[config.mk]
export PLATFORM = asap7
export DESIGN_NAME = stage2_pipe
export DESIGN_NICKNAME = d
export VERILOG_FILES = /design/src/rtl/stage2_pipe.sv
export SDC_FILE = /design/constraint.sdc
export NUM_CORES = 1
export LEC_CHECK = 0
export ABC_AREA = 1
export BUFFER_PORTS_ARGS = -buffer_cell BUFx4_ASAP7_75t_R
export CAP_MARGIN = 40
export CORE_MARGIN = 3
export CORE_UTILIZATION = 57
export CORNER = TC
export DETAILED_ROUTE_END_ITERATION = 6
export PLACE_DENSITY_LB_ADDON = 0.25
export SETUP_SLACK_MARGIN = 40.0
export SYNTH_ARGS = -nofsm -noshare
export SYNTH_HDL_FRONTEND = slang
export SYNTH_SLANG_ARGS = --single-unit
[constraint.sdc]
# times in ps, capacitances in fF
create_clock -name clk -period 481 [get_ports clk]
set_input_delay 72.15 -clock clk [delete_from_list [all_inputs] [get_ports clk]]
set_output_delay 72.15 -clock clk [all_outputs]
set_load 3 [all_outputs]
[src/rtl/stage2_pipe.sv]
// Registered low-nibble conditional-sum stage feeding stage3. A 2-entry skid
// buffer (main + skid) decouples the valid/ready handshakes on either side.
module stage2_pipe #(
    parameter int HW = 4
) (
    input  logic            clk,
    input  logic            reset,
    input  logic            in_valid,
    output logic            in_ready,
    input  logic [2*HW-1:0] in_a,
    input  logic [2*HW-1:0] in_b,
    input  logic            in_cin,
    output logic            out_valid,
    input  logic            out_ready,
    output logic [HW-1:0]   out_a,
    output logic [HW-1:0]   out_b,
    output logic            out_cin,
    output logic [HW-1:0]   out_sin
);

    typedef struct packed {
        logic [HW-1:0] a_hi;
        logic [HW-1:0] b_hi;
        logic          cout;
        logic [HW-1:0] sum;
    } entry_t;

    typedef enum logic [1:0] {EMPTY, ONE, FULL} state_t;

    state_t state;
    entry_t main_q, skid_q, entry_in;
    logic   rdy_q;
    logic   push, pop;
    logic [2:0] lo0, lo1, hi0, hi1, lo_sel, hi_sel;

    // Each 2-bit slice precomputes both carry-in cases; the carry then just muxes.
    always_comb begin
        lo0    = {1'b0, in_a[1:0]} + {1'b0, in_b[1:0]};
        lo1    = {1'b0, in_a[1:0]} + {1'b0, in_b[1:0]} + 3'd1;
        hi0    = {1'b0, in_a[3:2]} + {1'b0, in_b[3:2]};
        hi1    = {1'b0, in_a[3:2]} + {1'b0, in_b[3:2]} + 3'd1;
        lo_sel = in_cin ? lo1 : lo0;
        hi_sel = lo_sel[2] ? hi1 : hi0;
        entry_in.a_hi = in_a[2*HW-1:HW];
        entry_in.b_hi = in_b[2*HW-1:HW];
        entry_in.cout = hi_sel[2];
        entry_in.sum  = {hi_sel[1:0], lo_sel[1:0]};
    end

    assign in_ready  = rdy_q;
    assign out_valid = (state != EMPTY);
    assign push      = in_valid & rdy_q;
    assign pop       = out_valid & out_ready;

    assign out_a   = main_q.a_hi;
    assign out_b   = main_q.b_hi;
    assign out_cin = main_q.cout;
    assign out_sin = main_q.sum;

    // rdy_q is the registered "next state is not FULL", so out_ready never
    // reaches in_ready combinationally.
    always_ff @(posedge clk) begin
        if (reset) begin
            state  <= EMPTY;
            main_q <= '0;
            skid_q <= '0;
            rdy_q  <= 1'b0;
        end else begin
            case (state)
                EMPTY: begin
                    rdy_q <= 1'b1;
                    if (push) begin
                        main_q <= entry_in;
                        state  <= ONE;
                    end
                end
                ONE: begin
                    rdy_q <= 1'b1;
                    if (push && pop) begin
                        main_q <= entry_in;
                    end else if (push) begin
                        skid_q <= entry_in;
                        state  <= FULL;
                        rdy_q  <= 1'b0;
                    end else if (pop) begin
                        state <= EMPTY;
                    end
                end
                FULL: begin
                    rdy_q <= 1'b0;
                    if (pop) begin
                        main_q <= skid_q;
                        state  <= ONE;
                        rdy_q  <= 1'b1;
                    end
                end
                default: begin
                    state <= EMPTY;
                    rdy_q <= 1'b1;
                end
            endcase
        end
    end

endmodule

## Word-level counts from Yosys, hierarchy flattened

Cells that the tools add are included.

- Register bits: 29
- Bits of input ports: 21
- Output and inout port bits: 15
- Word-level logic and storage cells: 47

- $add $sub $neg: 4
- Equal/unequal tests: 7
- Muxes and demuxes: 16
- Bitwise operators: 3
- Reductions and logical operators: 7

Operators with widths:

| kind | number |
|---|---|
| 13-bit 2-to-1 mux | 3 |
| 13-bit one-hot mux with 3 select lines | 1 |
| 2-bit 2-to-1 mux | 5 |
| 2-bit inequality test (second input constant) | 4 |
| 4-bit AND reduction | 2 |
| 2-bit by 2-bit adder with 3-bit output | 2 |
| 3-bit by 1-bit adder with 3-bit output (second input constant) | 2 |
| 3-bit 2-to-1 mux | 2 |
| 2-bit one-hot mux with 3 select lines | 1 |
| 1-bit 2-to-1 mux | 3 |
| 3-bit inequality test (second input constant) | 1 |
| 3-bit AND reduction | 1 |
| 3-bit nonzero test | 1 |
| 1-bit bitwise AND | 2 |
| 2-bit by 1-bit == test with 1-bit output (second input constant) | 1 |
| 2-bit == test (second input constant) | 1 |
| 2-bit zero test | 1 |
| 1-bit one-hot mux with 2 select lines | 1 |
| 2-bit nonzero test | 1 |
| 1-bit logical AND | 1 |
| 1-bit inverter | 1 |

## Logic depth before layout (Yosys ltp)

Gate-level depths: netlist (run 1).

- Depth in word-level cells: 6
- Mapped depth: 8
- Gate-level depth less buffers: 7

## Worst setup path before layout (run 1)

Ideal clock, no wire load.

- Kind: input port to flip-flop
- Start point: in in_a[2]
- End point: reg main_q, in the netlist out_sin[3]
- Setup time: 21.1 ps
- Arrival: 245.2 ps
- Required time: 459.9 ps
- Setup slack: 214.7 ps
- Stages on the path: 6
- Buffers on the path: 0
- Path through: AND2x2 FAx1 XOR2x2 NOR2x1 OAI21x1 AOI21x1

- Cells in the longest elaborated chain, start to end: 5
- Elaborated cells between the ends (all ways): 6
- Classes of those cells: add/sub: 2; mux: 4

RTL lines:

| what | line | text |
|---|---|---|
| from (decl) | 10 | `input logic [2*HW-1:0] in_a,` |
| 2-bit by 2-bit adder with 3-bit output (*) | 40, 41 |  |
| 3-bit by 1-bit adder with 3-bit output | 41 | `hi1 = {1'b0, in_a[3:2]} + {1'b0, in_b[3:2]} + 3'd1;` |
| 3-bit 2-to-1 mux (*) | 43 | `hi_sel = lo_sel[2] ? hi1 : hi0;` |
| 13-bit 2-to-1 mux (on tied branches) | 79, 72 |  |
| 13-bit one-hot mux with 3 select lines (*) | 69 | `case (state)` |
| to (signal assigned) | 73 | `main_q <= entry_in;` |
| to (signal assigned) | 80 | `main_q <= entry_in;` |
| to (signal assigned) | 92 | `main_q <= skid_q;` |
| to (decl) | 31 | `entry_t main_q, skid_q, entry_in;` |

Every way passes the cells marked *; elsewhere a longest branch is shown, timed or not. The select of a mux whose other input is x is not followed.
A chain may end at the register's enable or synchronous reset.

## Final worst setup path (run 1)

- Start point: reg state[1]
- End point: reg main_q, in the netlist out_a[2]

- Cells in the longest elaborated chain, start to end: 5
- Elaborated cells between the ends (all ways): 12
- Classes of those cells: eq/ne: 5; mux: 1; bitwise: 1; reduce/logical: 5

RTL lines:

| what | line | text |
|---|---|---|
| from (decl) | 30 | `state_t state;` |
| from (signal assigned) | 64 | `state <= EMPTY;` |
| from (signal assigned) | 74 | `state <= ONE;` |
| from (signal assigned) | 83 | `state <= FULL;` |
| 2-bit nonzero test | 51 | `assign out_valid = (state != EMPTY);` |
| 1-bit bitwise AND | 53 | `assign pop = out_valid & out_ready;` |
| 1-bit logical AND | 79 | `if (push && pop) begin` |
| 2-bit inequality test (no source line) | - |  |
| 4-bit AND reduction (no source line) | - |  |

Parallel ways exist; a longest one is shown, timed or not.

==> results.py, run 1 <==
metrics = {
    "sta": {
        "unrepaired_setup_endpoints_after_global_routing": "no",
        "report.final.hold_viol_count": 0,
        "max_slew.worst_pin.slew_ps": 191,
        "slew_headroom": 0.404,
        "fin_worst_skew_ps": 3.14,
        "max_freq_ghz": 3.03,
        "setup_violators_final": 0,
        "period_minus_slack_ps": 330,
        "setup_tns_ps": 0,
        "worst_slack_ps": 151,
        "timing.final.max_slew_violations": 0,
        "final_min_period_over_clock_period": 0.686,
        "final.hold.worst_slack_ps": 52.2,
    },
    "run": {
        "max-cap-violations": 0,
    },
    "detailed_routing": {
        "final_antenna_net_count": 0,
        "detail_route.vias_per_cell": 5.64,
        "first_pass_iters": 2,
        "post-route-drc-count": 0,
        "vias": 1590,
        "routed_wirelength_um": 422,
        "drt_first_iter_violations": 21,
        "wl_per_cell_um": 1.50,
    },
    "grt": {
        "grt_pass1_vias": 1497,
        "first_pass_grt_wire_length_um": 684,
        "grt_start_max_net_pins": 29,
        "global_route.usage.total": 0.0333,
        "overflow": 0,
    },
    "placed_design": {
        "place_congestion": 0.477,
        "dpl.hpwl_um": 344,
        "post-place-ws_ps": 156,
        "port-buffer-count": 35,
    },
    "finish": {
        "mostFrequentLayoutCells": "INVx1 (42), BUFx4 (35), DFFHQNx1 (29)",
        "signed_area_change_from_the_synthesized_netlist_to_the_final_layout_pct": 16.1,
        "layout.nets": 259,
        "layout.cells.most_common": "INVx1",
        "final_layout_size_suffix_gt1_frac": 0.318,
        "antenna-diode-count": 0,
    },
    "cts": {
        "ctsLongestPathBuffers": 2,
        "post_cts.repair.setup_buffers": 0,
        "clock_tree.root_cell": "BUFx2",
        "cts_sinks": 29,
        "clock_latency_ps": 48,
        "tritoncts": "built",
        "post_cts_sizing_count": 0,
        "cts.htree.levels": 2,
        "cts-buffers-inserted": 5,
        "clk_transition_reported_paths_ps": 27,
        "post_cts_hold_buffer_count": 0,
    },
    "power": {
        "worst_vdd_rail_ir_drop_mv": 1.96,
        "power.density_nw_per_um2": 5670,
        "leakagePower_nw": 23.8,
    },
    "floorplan": {
        "die_x_um": 12.6,
        "effective_utilization_at_floorplan": 0.610,
        "coreArea_um2": 40.9,
        "io_pins": 36,
        "die_area_um2": 159,
        "die_h_um": 12.6,
        "placementRows": 23,
    },
    "logic_synthesis": {
        "synth_cell_types": 26,
        "postSynthNetCount": 227,
        "synthesis.instances": 204,
        "post_synth.cell_area_avg_um2": 0.122,
        "yosys_warnings": 1,
        "netlist_area_um2": 25.0,
        "synth_seq_cells": 29,
        "synth_seq_area_share": 0.339,
    },
    "setup_path": {
        "critPathRequiredTime_ps": 515,
        "cp_data_arrival_time_ps": 364,
        "critical-path-max-stage-delay_ps": 102,
        "end_kind": "flip-flop",
        "startpoint_type": "flip-flop",
        "cpMaxStageDelayCell": "AND3x1",
        "worst-path-max-fanout": 22,
        "timing_worst_setup_path_type": "flip-flop to flip-flop",
        "crit_path_cell_trace": "NOR2x2, NAND2x2, AND3x1, OAI21x1, AOI21x1",
    },
    "status": {
        "run_status": "complete, no violations",
    },
    "worst_hold_path": {
        "min-delay-path-class": "flip-flop to flip-flop",
    },
}
==> per-stage QoR <==
step                instances  instance area, µm²  power, mW  utilization
global placement          275                28.4      0.128        0.695
global route              282                29.0      0.170        0.708
floorplan                 204                25.0      0.118            -
finish                    282                29.0      0.164        0.708
CTS                       282                29.0      0.165        0.708
detailed placement        275                28.4      0.129        0.695
==> synthesized netlist by cell type (all sizes together) <==
cell type	n	area, µm²
INV	45	2.01
DFFHQN	29	8.46
AOI21	27	3.15
OAI21	21	2.45
NOR2	16	1.52
OA21	14	1.43
NAND2	12	1.17
AO21	11	0.962
BUF	10	1.46
AND2	4	0.350
OR2	4	0.350
XOR2	3	0.481
AND4	2	0.219
FA	2	0.408
NAND3	2	0.321
AND3	1	0.0875
NOR3	1	0.160
==> final timing paths <==
check | start | end | slack [ps] | cells past startpoint
worst min register to register | out_b[0]$_SDFFE_PP0P_ | out_b[0]$_SDFFE_PP0P_ | 52 | 1
worst max-delay path | state[1]$_SDFFE_PP0P_ | out_a[2]$_SDFFE_PP0P_ | 151 | 5
worst min-delay path | out_b[0]$_SDFFE_PP0P_ | out_b[0]$_SDFFE_PP0P_ | 52 | 1
worst max register to register | state[1]$_SDFFE_PP0P_ | out_a[2]$_SDFFE_PP0P_ | 151 | 5
==> power breakdown <==
part	total, mW	switching (mW)	internal, mW
sequential	0.0786	0.00238	0.0762
clock	0.0393	0.0229	0.0164
combinational	0.0463	0.0252	0.0211
==> state kept, by name, indices dropped and copies added, names as in the netlist <==
register / cells
in_ready: 1
out_a: 4
out_b: 4
out_cin: 1
out_sin: 4
skid_q: 13
state: 2
==> worst max-delay path, delay by kind of cell (launching register included) <==
kind | cells | cell delay, ps
compound gates | 2 | 46
flops | 1 | 72
simple gates | 3 | 189
==> kinds of logic (layout without fill, tap and decap cells) <==
logic type	after synthesis	after routing	synth area share
AOI/OAI and AO/OA	73	73	0.320
buffers and inverters	55	87	0.139
and+or+nand+nor	42	42	0.167
DFF	29	29	0.339
xor gates and xnor gates	3	3	0.0193
adders and majority gates	2	2	0.0163
==> layer usage <==
layer	GRT usage	routed length, µm	vias to the layer above
M7	0	0	-
M3	0.0605	187	60
M6	0	0	0
M2	0.0627	159	814
M1	-	-	696
M4	0.0260	57	20
M5	0.0147	18	0
==> area by class of cell <==
class | count | area [µm²]
flip-flops and latches | 29 | 8.46
well taps | 46 | 1.34
inverters | 45 | 2.01
clock buffers | 7 | 0.554
repair buffers | 35 | 3.57
fillers | 230 | 11.9
multi-input cells | 120 | 13.0
Power figures use the tool's default switching activity.
==> run 2, diff against run 1 <==
--- a/config.mk
+++ b/config.mk
@@ -9,7 +9,7 @@
 export BUFFER_PORTS_ARGS = -buffer_cell BUFx4_ASAP7_75t_R
 export CAP_MARGIN = 40
 export CORE_MARGIN = 3
-export CORE_UTILIZATION = 57
+export CORE_UTILIZATION = 56
 export CORNER = TC
 export DETAILED_ROUTE_END_ITERATION = 6
 export PLACE_DENSITY_LB_ADDON = 0.25
==> constraint.sdc (replaced) <==
# times in ps, capacitances in fF
create_clock -name clk -period 330 [get_ports clk]
set_input_delay 49.5 -clock clk [delete_from_list [all_inputs] [get_ports clk]]
set_output_delay 49.5 -clock clk [all_outputs]
set_load 3 [all_outputs]
==> run 2 against run 1 <==
Register-to-register slack worse by 70 ps. First-iteration DRC count grew to 3.0 times the previous value. Cell count is 1.8% higher. Fmax is 32% higher. Critical path type unchanged. Critical endpoint is now out_a[0]$_SDFFE_PP0P_. Largest cell class unchanged.
==> results.py, run 2 (synthesis gave the netlist of run 1 again) <==
metrics = {
    "status": {
        "run_status": "complete, no violations",
    },
    "detailed_routing": {
        "final_antenna_net_count": 0,
        "m4RoutedLength_um": 53,
        "detail_route.vias_per_cell": 5.56,
        "drt_first_iter_violations": 63,
        "wl_per_cell_um": 1.45,
        "routed_wirelength_um": 417,
        "m3_length_um": 186,
        "route.layer.m2.wl_um": 156,
        "first_pass_iters": 3,
        "vias": 1596,
        "post-route-drc-count": 0,
    },
    "power": {
        "power.switching_uw": 77.0,
        "p_seq_frac": 0.469,
        "cell_internal_pwr_uw": 167,
        "power.density_nw_per_um2": 8300,
        "worst_vdd_rail_ir_drop_mv": 2.83,
        "combPwrFrac": 0.279,
        "clock_power_share": 0.252,
        "p_sw_frac": 0.315,
        "leakagePower_nw": 24.4,
    },
    "cts": {
        "clk_transition_reported_paths_ps": 29,
        "clock_tree.root_cell": "BUFx2",
        "tritoncts": "built",
        "post_cts_sizing_count": 0,
        "post_cts.repair.setup_buffers": 0,
        "ctsLongestPathBuffers": 2,
        "cts_sinks": 29,
        "cts.htree.levels": 2,
        "cts-buffers-inserted": 5,
        "post_cts_hold_buffer_count": 0,
        "clock_latency_ps": 49,
    },
    "finish": {
        "layout.cells.most_common": "INVx1",
        "mostFrequentLayoutCells": "INVx1 (42), BUFx4 (35), DFFHQNx1 (29)",
        "final_area_um2": 29.4,
        "largest_register_ffs": 13,
        "antenna-diode-count": 0,
        "signed_area_change_from_the_synthesized_netlist_to_the_final_layout_pct": 17.7,
        "layout.nets": 263,
        "layoutNonFillerInstCount": 287,
        "top_reg_by_flops": "skid_q",
        "final_layout_size_suffix_gt1_frac": 0.332,
    },
    "worst_hold_path": {
        "min-delay-path-class": "primary input to flip-flop",
        "worst_hold_path_endpoint": "skid_q[4]$_SDFFE_PP0P_",
        "min_from": "reset",
        "hold_critical_path_depth": 2,
    },
    "setup_path": {
        "ff2ff_path_depth": 6,
        "critPathRequiredTime_ps": 366,
        "reg2reg_to": "out_a[0]$_SDFFE_PP0P_",
        "timing_worst_setup_path_type": "flip-flop to flip-flop",
        "cp_data_arrival_time_ps": 285,
        "startpoint_type": "flip-flop",
        "worst_r2r_startpoint": "state[1]$_SDFFE_PP0P_",
        "setup.reg_to_reg.worst_slack_ps": 81,
        "worst-path-max-fanout": 19,
        "end_kind": "flip-flop",
    },
    "sta": {
        "unrepaired_setup_endpoints_after_global_routing": "no",
        "period_minus_slack_ps": 249,
        "slew_headroom": 0.600,
        "max_slew.worst_pin.slew_ps": 128,
        "setup_violators_final": 0,
        "max_freq_ghz": 4.01,
        "timing.final.max_slew_violations": 0,
        "fin_worst_skew_ps": 4.51,
        "final_min_period_over_clock_period": 0.755,
        "setup_tns_ps": 0,
        "report.final.hold_viol_count": 0,
    },
    "grt": {
        "global_route.usage.total": 0.0337,
        "overflow": 0,
        "grt_pass1_vias": 1563,
        "grt_start_max_net_pins": 29,
        "first_pass_grt_wire_length_um": 701,
    },
    "floorplan": {
        "die_h_um": 12.7,
        "effective_utilization_at_floorplan": 0.606,
        "io_pins": 36,
        "placementRows": 23,
        "coreArea_um2": 41.2,
        "die_area_um2": 161,
        "die_x_um": 12.7,
    },
    "placed_design": {
        "dp_cells": 279,
        "dpl-instance-area_um2": 28.8,
        "place_congestion": 0.488,
        "port-buffer-count": 35,
        "dpl.hpwl_um": 350,
    },
    "run": {
        "max-cap-violations": 0,
    },
}
==> run 2: metal layers <==
| layer | vias up | part of all wire | track usage |
|---|---|---|---|
| M1 | 705 | - | - |
| M2 | 799 | 0.37 | 0.0684 |
| M3 | 65 | 0.45 | 0.0586 |
| M4 | 25 | 0.13 | 0.0254 |
| M5 | 2 | 0.048 | 0.0139 |
| M6 | 0 | 0 | 0 |
| M7 | - | 0 | 0 |
==> run 2: layout make-up <==
| type | instances | area, µm² |
|---|---|---|
| multi-input combinational | 120 | 13.0 |
| fill | 234 | 11.8 |
| sequential | 29 | 8.46 |
| timing repair buffer | 39 | 3.92 |
| inverter | 45 | 2.01 |
| tap | 46 | 1.34 |
| clock buffer | 7 | 0.554 |
| clock inverter | 1 | 0.0729 |
==> run 2: worst max path at each step <==
stage,start,to,slack (ps),cells past startpoint
2_1_floorplan,in_a[2],out_sin[3]$_SDFFE_PP0P_,86,6
3_3_place_gp,in_a[2],skid_q[3]$_SDFFE_PP0P_,48,7
3_5_place_dp,in_a[2],skid_q[3]$_SDFFE_PP0P_,48,7
4_1_cts,state[1]$_SDFFE_PP0P_,out_a[0]$_SDFFE_PP0P_,82,6
5_1_grt,state[1]$_SDFFE_PP0P_,out_sin[0]$_SDFFE_PP0P_,72,6
6_report,state[1]$_SDFFE_PP0P_,out_a[0]$_SDFFE_PP0P_,81,6
==> run 2: stage by stage <==
| step | utilization | power, mW | setup WS, ps | hold WS, ps |
|---|---|---|---|---|
| 2_1_floorplan | - | 0.171 | 86.3 | 51.3 |
| 3_3_place_gp | 0.698 | 0.188 | 48.4 | 52.4 |
| 3_5_place_dp | 0.698 | 0.188 | 47.5 | 52.9 |
| 4_1_cts | 0.713 | 0.246 | 81.7 | 30.3 |
| 5_1_grt | 0.713 | 0.254 | 72.3 | 29.4 |
| 6_report | 0.713 | 0.244 | 80.8 | 31.0 |
==> run 2: power groups by stage <==
stage	combinational [mW]	clock, mW	sequential, mW
2_1_floorplan	0.0527	0	0.119
3_3_place_gp	0.0687	0	0.119
3_5_place_dp	0.0691	0	0.119
4_1_cts	0.0692	0.0623	0.115
5_1_grt	0.0722	0.0665	0.115
6_report	0.0681	0.0616	0.115
==> run 2: worst max-delay path, cell delays in order (launching register included) <==
cell and delay [ps]:
DFFHQNx1 73, AND2x2 36, NAND2x2 17, AND3x1 27
BUFx3 41, OAI21x1 20, AOI21x1 15
==> run 3, diff against run 2 <==
==> constraint.sdc (replaced) <==
# times in ps, capacitances in fF
create_clock -name clk -period 230 [get_ports clk]
set_input_delay 34.5 -clock clk [delete_from_list [all_inputs] [get_ports clk]]
set_output_delay 34.5 -clock clk [all_outputs]
set_load 3 [all_outputs]
==> run 3 against run 2 <==
Non-clock buffer count rose by 33. Cell area grew 17%. Sequential power rose by 43%. Routed wire length increased by 25%. Power rose by 71%. Critical path depth fell by 1. Global-route usage rose by 0.55 points. Largest power group unchanged. Register-to-register slack worse by 75 ps. Sequential cell count is the same. Fmax rose by 11%. First-iteration DRC count fell by 59%. Via count up 14%.
==> results.py, run 3 (synthesis gave the netlist of run 1 again) <==
metrics = {
    "grt": {
        "grt_pass1_vias": 1744,
        "grt_start_max_net_pins": 22,
        "first_pass_grt_wire_length_um": 814,
        "overflow": 0,
        "global_route.usage.total": 0.0392,
    },
    "detailed_routing": {
        "m4RoutedLength_um": 67,
        "vias": 1827,
        "route.layer.m2.wl_um": 175,
        "first_pass_iters": 2,
        "m3_length_um": 256,
        "routed_wirelength_um": 522,
        "wl_per_cell_um": 1.64,
        "drt_first_iter_violations": 26,
        "top_signal_layer_used": "M5",
        "detail_route.vias_per_cell": 5.73,
        "post-route-drc-count": 0,
        "final_antenna_net_count": 0,
    },
    "power": {
        "worst_vdd_rail_ir_drop_mv": 4.72,
        "report.power.total_uw": 417,
        "leakagePower_nw": 33.3,
        "power.density_nw_per_um2": 12200,
    },
    "sta": {
        "slew_headroom": 0.829,
        "worst_slack_ps": 5.66,
        "timing.final.max_slew_violations": 0,
        "fin_worst_skew_ps": 4.40,
        "final_min_period_over_clock_period": 0.975,
        "setup_violators_final": 0,
        "unrepaired_setup_endpoints_after_global_routing": "yes",
        "max_freq_ghz": 4.46,
        "period_minus_slack_ps": 224,
        "report.final.hold_viol_count": 0,
        "max_slew.worst_pin.slew_ps": 54.8,
    },
    "cts": {
        "cts-buffers-inserted": 5,
        "post_cts_hold_buffer_count": 0,
        "ctsLongestPathBuffers": 2,
        "clock_tree.root_cell": "BUFx2",
        "cts_sinks": 29,
        "tritoncts": "built",
        "cts.htree.levels": 2,
        "clk_transition_reported_paths_ps": 30,
        "clock_latency_ps": 51,
    },
    "finish": {
        "layout.cells.most_common": "INVx1",
        "mostFrequentLayoutCells": "INVx1 (38), DFFHQNx1 (29), AOI21x1 (27)",
        "signed_area_change_from_the_synthesized_netlist_to_the_final_layout_pct": 37.2,
        "final_layout_size_suffix_gt1_frac": 0.443,
        "top_reg_by_flops": "skid_q",
        "largest_register_ffs": 13,
        "final_area_um2": 34.3,
        "antenna-diode-count": 0,
        "fill_cells": 203,
        "layout.nets": 296,
    },
    "floorplan": {
        "die_x_um": 12.7,
        "effective_utilization_at_floorplan": 0.606,
        "coreArea_um2": 41.2,
        "die_area_um2": 161,
        "placementRows": 23,
        "io_pins": 36,
        "die_h_um": 12.7,
    },
    "run": {
        "max-cap-violations": 0,
    },
    "placed_design": {
        "dpl-instance-area_um2": 29.5,
        "port-buffer-count": 35,
        "place_congestion": 0.499,
        "post-place-ws_ps": -38.5,
        "dpl.hpwl_um": 368,
    },
    "status": {
        "run_status": "complete, no violations",
    },
    "setup_path": {
        "worst_r2r_startpoint": "state[1]$_SDFFE_PP0P_",
        "ff2ff_path_depth": 5,
        "end_kind": "flip-flop",
        "startpoint_type": "flip-flop",
        "critPathRequiredTime_ps": 274,
        "timing_worst_setup_path_type": "flip-flop to flip-flop",
        "cp_data_arrival_time_ps": 268,
        "worst-path-max-fanout": 6,
        "reg2reg_to": "state[1]$_SDFFE_PP0P_",
        "setup.reg_to_reg.worst_slack_ps": 6,
    },
    "worst_hold_path": {
        "hold_critical_path_depth": 2,
        "min-delay-path-class": "primary input to flip-flop",
        "min_from": "reset",
        "worst_hold_path_endpoint": "skid_q[4]$_SDFFE_PP0P_",
    },
}
run 3: cell type report:
| cell class | instances | area, µm² | share of cell area |
|---|---|---|---|
| multi-input combinational | 120 | 13.6 | 0.396 |
| sequential | 29 | 8.46 | 0.247 |
| timing repair buffer | 72 | 7.87 | 0.230 |
| inverter | 45 | 2.10 | 0.0613 |
| tap | 46 | 1.34 | 0.0391 |
| clock buffer | 7 | 0.919 | 0.0268 |
run 3: how the worst max path moves through the flow:
stage / startpoint / end
floorplan: state[1]$_SDFFE_PP0P_ / out_sin[0]$_SDFFE_PP0P_
global placement: in_a[2] / out_sin[3]$_SDFFE_PP0P_
detailed placement: in_a[2] / out_sin[3]$_SDFFE_PP0P_
CTS: state[1]$_SDFFE_PP0P_ / out_valid
global route: state[1]$_SDFFE_PP0P_ / out_b[1]$_SDFFE_PP0P_
finish: state[1]$_SDFFE_PP0P_ / state[1]$_SDFFE_PP0P_
run 3: metal layers:
layer,GRT usage,vias to the layer above
M1,-,769
M2,0.0734,954
M3,0.0753,77
M4,0.0295,27
M5,0.0139,0
M6,0,0
M7,0,-
run 3: per-stage QoR:
stage / hold slack [ps] / std cells / setup TNS, ps / utilization
2_1_floorplan: 51.3 / 204 / 0 / -
3_5_place_dp: 53.3 / 285 / -145 / 0.715
4_1_cts: 12.5 / 307 / 0 / 0.790
6_report: 14.1 / 319 / 0 / 0.831
5_1_grt: 11.9 / 319 / -1.40 / 0.831
3_3_place_gp: 52.7 / 285 / -122 / 0.715
run 3: power breakdown:
group	switching [mW]	total [mW]	leakage, nW	internal, mW
logic	0.0616	0.126	25.7	0.0645
clock network	0.0538	0.127	1.19	0.0730
registers	0.00462	0.164	6.46	0.159
run 3: critical path, stage by stage (launching register included):
cell and delay [ps]:
DFFHQNx1 76, BUFx3 28, AND4x2 46, BUFx3 25
BUFx6f 19, OA21x2 21
run 3: repair_timing:
item	4_1_cts	5_1_grt
setup endpoints to repair	30	44
setup buffers	12	12
resized for setup	24	22
cloned	3	0
pin swaps	13	14
